File: src/rtl/cpu_checker_plus.sv
// Character-serial trace record checker: decodes register-write and memory-write records.
// Optional misalignment reporting (format_type 11) when CPU_CHECKER_ALIGN_EN is defined.
module cpu_checker_plus #(
   parameter int TIME_DIGITS = 4,
   parameter int GRF_DIGITS  = 4,
   parameter int PC_HEX      = 8,
   parameter int DATA_HEX    = 8,
   parameter int TIME_W      = 14
) (
   input  logic                  clk,
   input  logic                  reset,
   input  logic [7:0]            char,
   output logic [1:0]            format_type,
   output logic [TIME_W-1:0]     time_out,
   output logic [4*PC_HEX-1:0]   pc_out,
   output logic [4*PC_HEX-1:0]   dest_out,
   output logic [4*DATA_HEX-1:0] data_out
);

   // state   | meaning
   // S_IDLE  | waiting for '^'
   // S_TIME  | decimal time digits
   // S_PC    | PC hex digits
   // S_COLON | expecting ':'
   // S_SP1   | spaces before '$' or '*'
   // S_GRF   | decimal register number
   // S_ADDR  | memory address hex digits
   // S_SP2   | spaces before '<'
   // S_EQ    | expecting '='
   // S_SP3   | spaces before data
   // S_DATA  | data hex digits
   // S_HASH  | expecting closing '#'

   localparam int ADDR_W = 4*PC_HEX;
   localparam int DATA_W = 4*DATA_HEX;
   localparam int MAX_TG = (TIME_DIGITS > GRF_DIGITS) ? TIME_DIGITS : GRF_DIGITS;
   localparam int MAX_HX = (PC_HEX > DATA_HEX) ? PC_HEX : DATA_HEX;
   localparam int MAX_D  = (MAX_TG > MAX_HX) ? MAX_TG : MAX_HX;
   localparam int CNT_W  = $clog2(MAX_D + 1);

   localparam logic [CNT_W-1:0] TIME_MAX  = CNT_W'(TIME_DIGITS);
   localparam logic [CNT_W-1:0] GRF_MAX   = CNT_W'(GRF_DIGITS);
   localparam logic [CNT_W-1:0] PC_LAST   = CNT_W'(PC_HEX - 1);
   localparam logic [CNT_W-1:0] DATA_LAST = CNT_W'(DATA_HEX - 1);

   typedef enum logic [3:0] {
      S_IDLE, S_TIME, S_PC, S_COLON, S_SP1, S_GRF,
      S_ADDR, S_SP2, S_EQ, S_SP3, S_DATA, S_HASH
   } state_t;

   state_t state, state_nx;

   logic [CNT_W-1:0]  cnt;
   logic [TIME_W-1:0] time_acc;
   logic [TIME_W-1:0] grf_acc;
   logic [ADDR_W-1:0] pc_acc;
   logic [ADDR_W-1:0] addr_acc;
   logic [DATA_W-1:0] data_acc;
   logic              is_mem;
   logic              misalign;

   logic is_dig, is_hex;
   logic [3:0] nib;
   logic cnt_clr, cnt_inc, acc_clr;
   logic ld_time, ld_pc, ld_grf, ld_addr, ld_data;
   logic sel_reg, sel_mem, commit;

   // Letters map to nibble via low bits + 9 for both cases ('a'/'A' low nibble is 1).
   assign is_dig = (char >= "0") && (char <= "9");
   assign is_hex = is_dig || ((char >= "a") && (char <= "f")) || ((char >= "A") && (char <= "F"));
   assign nib    = is_dig ? char[3:0] : char[3:0] + 4'd9;

`ifdef CPU_CHECKER_ALIGN_EN
   assign misalign = (pc_acc[1:0] != 2'b00) || (is_mem && (addr_acc[1:0] != 2'b00));
`else
   assign misalign = 1'b0;
`endif

   always_ff @(posedge clk) begin
      if (!reset) state <= S_IDLE;
      else        state <= state_nx;
   end

   always_comb begin
      state_nx = S_IDLE;
      cnt_clr  = 1'b0;
      cnt_inc  = 1'b0;
      acc_clr  = 1'b0;
      ld_time  = 1'b0;
      ld_pc    = 1'b0;
      ld_grf   = 1'b0;
      ld_addr  = 1'b0;
      ld_data  = 1'b0;
      sel_reg  = 1'b0;
      sel_mem  = 1'b0;
      commit   = 1'b0;
      // '^' restarts a record from any state; anything unexpected falls back to idle.
      if (char == "^") begin
         state_nx = S_TIME;
         acc_clr  = 1'b1;
         cnt_clr  = 1'b1;
      end else begin
         case (state)
            S_TIME: begin
               if (is_dig && cnt != TIME_MAX) begin
                  state_nx = S_TIME;
                  ld_time  = 1'b1;
                  cnt_inc  = 1'b1;
               end else if (char == "@" && cnt != '0) begin
                  state_nx = S_PC;
                  cnt_clr  = 1'b1;
               end
            end
            S_PC: begin
               if (is_hex) begin
                  ld_pc    = 1'b1;
                  cnt_inc  = 1'b1;
                  state_nx = (cnt == PC_LAST) ? S_COLON : S_PC;
               end
            end
            S_COLON: if (char == ":") state_nx = S_SP1;
            S_SP1: begin
               if (char == " ") state_nx = S_SP1;
               else if (char == "$") begin
                  state_nx = S_GRF;
                  cnt_clr  = 1'b1;
                  sel_reg  = 1'b1;
               end else if (char == "*") begin
                  state_nx = S_ADDR;
                  cnt_clr  = 1'b1;
                  sel_mem  = 1'b1;
               end
            end
            S_GRF: begin
               if (is_dig && cnt != GRF_MAX) begin
                  state_nx = S_GRF;
                  ld_grf   = 1'b1;
                  cnt_inc  = 1'b1;
               end else if (cnt != '0 && char == " ") state_nx = S_SP2;
               else if (cnt != '0 && char == "<") state_nx = S_EQ;
            end
            S_ADDR: begin
               if (is_hex) begin
                  ld_addr  = 1'b1;
                  cnt_inc  = 1'b1;
                  state_nx = (cnt == PC_LAST) ? S_SP2 : S_ADDR;
               end
            end
            S_SP2: begin
               if (char == " ") state_nx = S_SP2;
               else if (char == "<") state_nx = S_EQ;
            end
            S_EQ: if (char == "=") state_nx = S_SP3;
            S_SP3: begin
               if (char == " ") state_nx = S_SP3;
               else if (is_hex) begin
                  // first data digit is consumed here, so the counter starts at one
                  ld_data  = 1'b1;
                  cnt_clr  = 1'b1;
                  cnt_inc  = 1'b1;
                  state_nx = (DATA_HEX == 1) ? S_HASH : S_DATA;
               end
            end
            S_DATA: begin
               if (is_hex) begin
                  ld_data  = 1'b1;
                  cnt_inc  = 1'b1;
                  state_nx = (cnt == DATA_LAST) ? S_HASH : S_DATA;
               end
            end
            S_HASH: if (char == "#") commit = 1'b1;
            default: ;
         endcase
      end
   end

   always_ff @(posedge clk) begin
      if (!reset) begin
         cnt         <= '0;
         time_acc    <= '0;
         grf_acc     <= '0;
         pc_acc      <= '0;
         addr_acc    <= '0;
         data_acc    <= '0;
         is_mem      <= 1'b0;
         format_type <= 2'b00;
         time_out    <= '0;
         pc_out      <= '0;
         dest_out    <= '0;
         data_out    <= '0;
      end else begin
         format_type <= 2'b00;
         if (cnt_clr)      cnt <= cnt_inc ? CNT_W'(1) : '0;
         else if (cnt_inc) cnt <= cnt + CNT_W'(1);
         if (acc_clr) begin
            time_acc <= '0;
            grf_acc  <= '0;
            pc_acc   <= '0;
            addr_acc <= '0;
            data_acc <= '0;
         end
         if (ld_time) time_acc <= time_acc * TIME_W'(10) + TIME_W'(nib);
         if (ld_grf)  grf_acc  <= grf_acc * TIME_W'(10) + TIME_W'(nib);
         if (ld_pc)   pc_acc   <= {pc_acc[ADDR_W-5:0], nib};
         if (ld_addr) addr_acc <= {addr_acc[ADDR_W-5:0], nib};
         if (ld_data) data_acc <= {data_acc[DATA_W-5:0], nib};
         if (sel_mem)      is_mem <= 1'b1;
         else if (sel_reg) is_mem <= 1'b0;
         if (commit) begin
            format_type <= misalign ? 2'b11 : (is_mem ? 2'b10 : 2'b01);
            time_out    <= time_acc;
            pc_out      <= pc_acc;
            dest_out    <= is_mem ? addr_acc : ADDR_W'(grf_acc);
            data_out    <= data_acc;
         end
      end
   end

endmodule
File: config.mk
export PLATFORM = asap7
export DESIGN_NAME = cpu_checker_plus
export DESIGN_NICKNAME = d
export VERILOG_FILES = /design/src/rtl/cpu_checker_plus.sv
export SDC_FILE = /design/constraint.sdc
export NUM_CORES = 1
export LEC_CHECK = 0
export ABC_AREA = 1
export BUFFER_PORTS_ARGS = -buffer_cell BUFx4_ASAP7_75t_R
export CAP_MARGIN = 0
export CORE_MARGIN = 1
export CORE_UTILIZATION = 49
export CORNER = TC
export DETAILED_ROUTE_END_ITERATION = 12
export PLACE_DENSITY = 0.81
export SLEW_MARGIN = 10
export SYNTH_ARGS = -nofsm -noshare
export SYNTH_HDL_FRONTEND = slang
export SYNTH_SLANG_ARGS = --single-unit
File: constraint.sdc
# times in ps, capacitances in fF
create_clock -name clk -period 721 [get_ports clk]
set_input_delay 108.15 -clock clk [delete_from_list [all_inputs] [get_ports clk]]
set_output_delay 108.15 -clock clk [all_outputs]
set_load 0.5 [all_outputs]
==> results by group, run 1 <==
Placed design
  – DP Area: 193.5 µm²
  – Routability Congestion: 0.5415
  – DP HPWL: 2414 µm
  – PortBufs: 121
  – Placed cell count: 1,689

Layout
  – Design Area, Final: 202.4 µm²
  – FILL cells: 1,861
  – Post-Layout Cell Count: 1,746
  – Nets: 1,594
  – Share of layout cells above drive strength 1: 0.3828
  – Diode count: 0
  – Layout area overhead: 10.41%

Floorplanning
  – Core ar.: 369.6 µm²
  – Die height: 21.34 µm
  – Die X: 21.34 µm
  – I/O pin total: 122
  – Initial core utilization: 0.4960
  – FP Rows: 71
  – Die area: 455.4 µm²

STA
  – RSZ-0062 raised after global routing: false
  – Setup violators final: 0
  – Final Critical Period: 465.7 ps
  – Actual slew at the worst max-slew pin: 267.6 ps
  – Fmax: 2147 MHz
  – Slew headroom: 0.1638
  – Final Hold Vio Count: 0
  – Final period utilization: 0.6459
  – Fin. max-slew vios: 0
  – Final setup TNS: 0 ps
  – Clk_skew: 9.208 ps

Clock tree
  – Clock Latency Late Sink: 103 ps
  – Maximum clock path buffer count: 3
  – Clock Tree Root: BUFx4
  – Clock-pin slew on the worst setup and hold paths: 17 ps
  – CTS Sinks: 245
  – H-tree lvl count: 1
  – Post_cts resized: 0
  – Quantity of hold-fixing buffers added after cts: 0
  – Total CTS buffers: 29
  – CTS tree: built
  – Post-CTS Setup Repair Bufs: 0

Yosys
  – Number of synthesized register bits: 245
  – Synthesis Warnings: 1
  – Syn Area/Cell: 0.1215 µm²
  – FFs w/ async S/R, synth: 0
  – Distinct cells, synth: 37
  – Gate count after technology mapping: 1,509
  – Syn Nets: 1,521
  – Sequential element share of the synthesized area: 0.3898
  – Prevailing post-synth register cell: DFFHQNx1
  – Synth Cell Area: 183.3 µm²

Routing
  – Remaining DRCs: 0
  – DR iter-0 viols: 325
  – WL per Instance: 1.923 µm
  – Drt total wl: 3358 µm
  – Via density: 7.066
  – Number of iterations in the first detailed-routing pass: 4
  – ANT nets after route: 0
  – DR vias: 12,340

Flow run
  – Max_cap viols: 0

Pwr
  – Peak supply drop: 1269 µV
  – Pleak: 214.5 nW
  – P per Cell Area: 3748 mW/mm²
  – Overall power: 0.7585 mW

GRT
  – Total GRT Usage: 0.08874
  – Vias in the first global route: 11,310
  – Global-route wire length before repair: 5441 µm
  – Largest net degree at the start of global routing: 123
  – GR Overflow Total: 0

Critical path
  – CP Capture Type: flip-flop
  – CP Class: in2reg
  – Crit path max fanout: 36
  – Crit path required time: 806 ps
  – Critical path startpoint category: input port
  – CP arrival: 551 ps

Worst hold path
  – Worst hold path type: in2reg

Outcome
  – Run status: complete, no violations
final timing paths:
path,end,startpoint,cells after the start,slack (ps)
max,pc_acc[30],char[4],11,255
min,grf_acc[0],reset,2,39
max reg2reg,grf_acc[10],grf_acc[2],11,269
min reg2reg,dest_out[31],addr_acc[31],2,63
layout make-up:
type / count / area [µm²] / area share
flip-flops and latches: 245 / 71.44 / 0.3530
multi-input cells: 862 / 91.27 / 0.4510
repair buffers: 131 / 14.39 / 0.07111
clock inverters: 2 / 0.1750 / 0.0008646
clock buffers: 51 / 7.159 / 0.03537
well taps: 142 / 4.141 / 0.02046
inverters: 313 / 13.79 / 0.06816
worst max-delay path, stage by stage:
cell     delay (ps)
BUFx4            25
AND2x2           24
NAND2x2          16
NOR2x2           34
AO21x1           39
NAND3x1          23
INVx2            43
BUFx3            58
AOI21x1          88
AO32x1           46
AND2x2           21
per-layer routing:
| metal | GRT usage | wire (µm) |
|---|---|---|
| M3 | 0.1865 | 1697 |
| M6 | 0.0001373 | 0 |
| M2 | 0.2061 | 1292 |
| M5 | 0.02025 | 98 |
| M4 | 0.01671 | 269 |
| M7 | 0 | 0 |
cell families (layout without fill, tap and decap cells):
logic type      Yosys count  count (layout)  synth area share
buf+inv                 402             497            0.1122
xor+xnor                 59              59           0.05171
simple gates            364             364            0.1846
compound gates          437             437            0.2595
flops                   245             245            0.3898
fa+ha+maj                 2               2          0.002227
cell usage in the layout, fill, tap and decap left out, types with 3 or more instances in the layout:
cell      Yosys  final
AND2x2      147    147
AND3x1       21     21
AND4x1        3      3
AND5x1        6      6
AO21x1       37     37
AO22x1       32     32
AO32x1       82     82
AOI21x1      49     49
BUFx10        0      3
BUFx2        86     12
BUFx3         0      6
BUFx4         0    124
BUFx4f        0      7
BUFx8         0     26
DFFHQNx1    245    245
INVx1       310    308
INVx2         2      3
INVx3         1      3
NAND2x1      71     71
NAND2x2       5      5
NAND3x1       6      6
NOR2x1       70     70
NOR2x2        5      5
NOR3x1        3      3
OA21x2      202    202
OAI21x1      31     31
OR2x2         4      4
OR3x1        17     17
XNOR2x2      11     11
XOR2x2       47     47
sequential cells by signal (all words and copies together), names as in the netlist:
signal       count
cnt              4
format_type      2
state            4
addr_acc        32
pc_acc          32
pc_out          32
dest_out        32
grf_acc         14
data_out        32
time_acc        14
is_mem           1
data_acc        32
time_out        14
synthesized netlist by cell type (all sizes together), types with 21 or more instances:
cell type / instances / area share
AND3: 21 / 0.010
OAI21: 31 / 0.020
AOI21: 49 / 0.031
AO21: 37 / 0.018
DFFHQN: 245 / 0.39
BUF: 89 / 0.037
XOR2: 48 / 0.042
AO22: 32 / 0.023
AND2: 148 / 0.071
AO32: 82 / 0.052
INV: 313 / 0.075
OA21: 202 / 0.11
NAND2: 76 / 0.038
NOR2: 75 / 0.037
power by group:
| group | internal, mW | switching, mW |
|---|---|---|
| combinational | 0.0137 | 0.0165 |
| clock | 0.181 | 0.144 |
| sequential | 0.403 | 0.0000152 |
through the flow:
stage	hold WS (ps)	util	worst slack, ps
floorplan	60.98	-	290.1
global placement	62.13	0.5237	173.8
detailed placement	63.55	0.5237	164.4
CTS	62.56	0.5435	265.3
global route	30.88	0.5476	248.3
finish	39.47	0.5476	255.3
(Power assumes the default switching activity.)
==> inputs of run 2 (changes only) <==
Settings changed: PLACE_DENSITY 0.81 to 0.84.
Clock period 721 ps to 400 ps, I/O delays scaled along.
==> run 2 against run 1 <==
Worst setup slack worse by 240 ps; count of clock-buffer cells in the layout is 1 higher; register-to-register slack worse by 250 ps; die area unchanged; via count up 1.6%; sequential power increased by 80%; combinational power increased by 89%; wire length up 2.4%.
==> results by group, run 2 (synthesized netlist as in run 1, its figures left out) <==
Outcome
  – Run status: complete, no violations

Critical path
  – Worst reg2reg path depth: 13
  – CP Capture Type: flip-flop
  – R2r setup slk: 16 ps
  – CP peak stage delay: 65 ps
  – Origin of the worst setup path: time_acc[2]
  – Crit path max fanout: 6
  – Crit path required time: 485 ps
  – End of the critical path: time_acc[13]
  – Crit path buf inv count: 2
  – Reg-to-Reg Start: time_acc[2]
  – Cell family with most CP delay: simple AND/OR/NAND/NOR gates
  – CP Class: reg2reg
  – CP max-delay cell: DFFHQNx1
  – CP Depth: 13
  – Critical path startpoint category: flip-flop
  – CP arrival: 468 ps
  – CP Cell Sequence: BUFx3 > XOR2x2 > FAx1 > AOI21x1 > OAI21x1 > XNOR2x2 > INVx1 > NOR3x2 > NAND2x2 > NOR2x1 > NAND2x1 > NAND2x1 > AOI21x1
  – Reg2Reg Capture Point: time_acc[13]

Floorplanning
  – FP Rows: 71
  – Initial core utilization: 0.4960
  – Die X: 21.34 µm
  – Die area: 455.4 µm²
  – Die height: 21.34 µm
  – Core ar.: 369.6 µm²
  – I/O pin total: 122

STA
  – Final setup TNS: 0 ps
  – Fmax: 2606 MHz
  – RSZ-0062 raised after global routing: false
  – Final period utilization: 0.9594
  – Final Critical Period: 383.7 ps
  – Setup violators final: 0
  – Fin. max-slew vios: 0
  – Slew headroom: 0.5235
  – Final Hold Vio Count: 0
  – Clk_skew: 7.505 ps
  – Setup ws final: 16.25 ps
  – Actual slew at the worst max-slew pin: 152.5 ps

GRT
  – Global-route wire length before repair: 5529 µm
  – GR Overflow Total: 0
  – Total GRT Usage: 0.08958
  – M4 GRT Util: 0.01706
  – Grt M2 use: 0.2034
  – Largest net degree at the start of global routing: 66
  – Vias in the first global route: 11,700
  – GR M3 Demand/Resource: 0.1950
  – Most used routing layer: M2

Routing
  – DR iter-0 viols: 274
  – WL per Instance: 1.901 µm
  – DR vias: 12,540
  – Drt total wl: 3437 µm
  – Number of iterations in the first detailed-routing pass: 4
  – Via density: 6.936
  – ANT nets after route: 0
  – Remaining DRCs: 0

Placed design
  – DP HPWL: 2546 µm
  – DP Area: 199.0 µm²
  – PortBufs: 121
  – Routability Congestion: 0.5532
  – DP Worst Slack: -14.45 ps

Clock tree
  – Maximum clock path buffer count: 3
  – Total CTS buffers: 29
  – Clock Latency Late Sink: 101 ps
  – CTS Sinks: 245
  – CTS tree: built
  – H-tree lvl count: 1
  – Clock-pin slew on the worst setup and hold paths: 16 ps
  – Clock Tree Root: BUFx4
  – Quantity of hold-fixing buffers added after cts: 0

Pwr
  – Peak supply drop: 2456 µV
  – Pleak: 225.9 nW
  – Overall power: 1.395 mW
  – P per Cell Area: 6711 mW/mm²

Layout
  – Diode count: 0
  – FILL cells: 1,785
  – Layout area overhead: 13.43%
  – Most frequent cells in the layout: INVx1, DFFHQNx1, OA21x2
  – Fin util: 0.5626
  – Share of layout cells above drive strength 1: 0.4088
  – Design Area, Final: 207.9 µm²
  – Leading cell type in the layout, fill and taps excluded: INVx1
  – Nets: 1,656

Flow run
  – Max_cap viols: 0

Worst hold path
  – Worst hold path type: in2reg
run 2: cell count changes in the layout (fill, tap and decap cells not counted), sizes merged:
cell,previous run,this run
BUF,182,245
INV,315,314
run 2: where the power goes:
group	internal, mW	switching (mW)	leakage, nW
Clock	0.356	0.255	10.2
Combinational	0.0267	0.0305	162
Sequential	0.727	0.0000267	53.5
run 2: how the worst min path moves through the flow:
stage          slack, ps  cells after the start    startpoint      endpoint
2_1_floorplan         61                      2  addr_acc[28]  dest_out[28]
3_3_place_gp          62                      2  addr_acc[28]  dest_out[28]
3_5_place_dp          63                      2  addr_acc[28]  dest_out[28]
4_1_cts               21                      2         reset   time_acc[5]
5_1_grt               20                      4       char[0]    grf_acc[0]
6_report              25                      2         reset   time_acc[7]
run 2: layout make-up:
class                   count  area, µm²  share of cell area
clock buffers              52      7.684             0.03696
clock inverters             1    0.07290           0.0003507
inverters                 313      13.82             0.06648
multi-input cells         862      91.45              0.4399
flip-flops and latches    245      71.44              0.3436
well taps                 142      4.141             0.01992
repair buffers            193      19.29             0.09278
run 2: through the flow:
step / hold WS [ps] / std cells
5_1_grt: 20.03 / 1808
3_5_place_dp: 62.63 / 1743
6_report: 24.86 / 1808
4_1_cts: 21.12 / 1800
2_1_floorplan: 60.98 / 1509
3_3_place_gp: 62.02 / 1743
run 2: metal layers:
layer | part of all wire | vias to the layer above | wire length (µm)
M7 | 0 | - | 0
M6 | 0 | 0 | 0
M5 | 0.024 | 0 | 83
M4 | 0.084 | 106 | 289
M3 | 0.52 | 620 | 1783
M2 | 0.37 | 6690 | 1281
M1 | - | 5124 | -
run 2: timing repair:
| item | 4_1_cts | 5_1_grt |
|---|---|---|
| setup endpoints to repair | 10 | 8 |
| endpoints found under the hold margin | 0 | 0 |
| setup buffers | 4 | 8 |
| pin swaps | 7 | 14 |
| gates resized for setup | 0 | 3 |
==> inputs of run 3 (changes only) <==
Settings changed: PLACE_DENSITY 0.84 to 0.79.
==> run 3 against run 2 <==
Power is 3.9% lower; critical path depth increased by 2; clock skew is 0.55 ps higher; sequential cell count stayed put; critical path type unchanged; largest power group unchanged.
==> results by group, run 3 (synthesized netlist as in run 1, its figures left out) <==
Floorplanning
  – Die height: 21.34 µm
  – FP Rows: 71
  – Initial core utilization: 0.4960
  – I/O pin total: 122
  – Core ar.: 369.6 µm²
  – Die X: 21.34 µm
  – Die area: 455.4 µm²

GRT
  – Largest net degree at the start of global routing: 94
  – GR Overflow Total: 0
  – Total GRT Usage: 0.08985
  – Global-route wire length before repair: 5518 µm
  – Vias in the first global route: 11,430

Critical path
  – Reg-to-Reg Start: time_acc[3]
  – Critical path startpoint category: flip-flop
  – Worst reg2reg path depth: 15
  – CP arrival: 470 ps
  – Crit path max fanout: 3
  – CP max-delay cell: DFFHQNx1
  – CP peak stage delay: 61 ps
  – CP Class: reg2reg
  – Crit path required time: 483 ps
  – Most used cell, CP: NAND2x1
  – Origin of the worst setup path: time_acc[3]
  – CP Capture Type: flip-flop
  – CP Cell Sequence: XOR2x2 > NAND2x1 > INVx1 > FAx1 > AOI21x1 > OAI21x1 > OAI21x1 > XOR2x2 > NAND2x1 > NOR2x1 > NAND2x2 > NOR2x1 > NAND2x1 > NAND2x1 > AOI21x1

STA
  – Setup ws final: 13.38 ps
  – Final Critical Period: 386.6 ps
  – Final Hold Vio Count: 0
  – Slew headroom: 0.3613
  – Setup violators final: 0
  – Actual slew at the worst max-slew pin: 204.4 ps
  – Fin. max-slew vios: 0
  – Fmax: 2587 MHz
  – Final setup TNS: 0 ps
  – RSZ-0062 raised after global routing: true
  – Clk_skew: 8.056 ps
  – Final period utilization: 0.9666

Flow run
  – Max_cap viols: 0

Layout
  – Nets: 1,644
  – Leading cell type in the layout, fill and taps excluded: INVx1
  – Diode count: 0
  – Layout area overhead: 12.31%
  – Most frequent cells in the layout: INVx1, DFFHQNx1, OA21x2
  – Share of layout cells above drive strength 1: 0.4029
  – Fin util: 0.5570
  – Design Area, Final: 205.8 µm²

Clock tree
  – Quantity of hold-fixing buffers added after cts: 0
  – Clock-pin slew on the worst setup and hold paths: 16 ps
  – CTS tree: built
  – H-tree lvl count: 1
  – CTS Sinks: 245
  – Clock Tree Root: BUFx4
  – Maximum clock path buffer count: 3
  – Clock Latency Late Sink: 101 ps
  – Total CTS buffers: 29

Pwr
  – P per Cell Area: 6514 mW/mm²
  – Overall power: 1.341 mW
  – Pleak: 222.0 nW
  – Peak supply drop: 2193 µV

Routing
  – DR iter-0 viols: 220
  – ANT nets after route: 0
  – Drt total wl: 3413 µm
  – Via density: 6.880
  – Remaining DRCs: 0
  – WL per Instance: 1.901 µm
  – DR vias: 12,350
  – Number of iterations in the first detailed-routing pass: 4

Worst hold path
  – Hold Path Depth: 4
  – Worst hold path type: in2reg
  – Hold path start: char[0]

Placed design
  – DP Area: 198.2 µm²
  – PortBufs: 121
  – Routability Congestion: 0.5712
  – DP Worst Slack: -19.67 ps
  – DP HPWL: 2482 µm

Outcome
  – Run status: complete, no violations
-- run 3: critical path, delay by kind of cell, from the launching register on --
kind | cells | cell delay (ps)
and+or+nand+nor | 7 | 117
AOI/OAI and AO/OA | 4 | 70
xor gates and xnor gates | 2 | 68
DFF | 1 | 61
adders and majority gates | 1 | 36
buffers and inverters | 1 | 15
-- run 3: final cells by class --
class,count,area [µm²]
fillers,1889,163.7
repair buffers,181,18.18
clock buffers,49,6.707
flip-flops and latches,245,71.44
well taps,142,4.141
multi-input cells,862,91.33
clock inverters,3,0.2187
inverters,313,13.82
-- run 3: power by group --
group,switching (mW),total (mW),leakage [nW],internal (mW)
clock network,0.256,0.558,8.77,0.302
registers,0.0000258,0.727,53.5,0.727
logic,0.0299,0.0557,160,0.0257
-- run 3: metrics by stage --
stage / hold WS, ps / std cells
final: 26.33 / 1795
after global routing: 19.77 / 1795
after CTS: 21.62 / 1790
after detailed placement: 63.27 / 1735
after global placement: 61.92 / 1735
after floorplan: 60.98 / 1509
-- run 3: timing repair --
item / in CTS / in global routing
endpoints found under the setup margin: 9 / 7
resized for setup: 0 / 1
pin swaps: 2 / 12
setup buffers: 3 / 5
-- run 3: final timing paths --
check        slack (ps)           end
min                  26    grf_acc[0]
max reg2reg          13  time_acc[13]
max                  13  time_acc[13]
min reg2reg          59  dest_out[26]
-- run 3: layer usage --
metal / GRT usage / vias to the layer above / wire length [µm]
M5: 0.01794 / 0 / 85
M1: - / 5099 / -
M4: 0.01987 / 108 / 271
M2: 0.2088 / 6610 / 1347
M7: 0 / - / 0
M3: 0.1883 / 532 / 1708
M6: 0 / 0 / 0
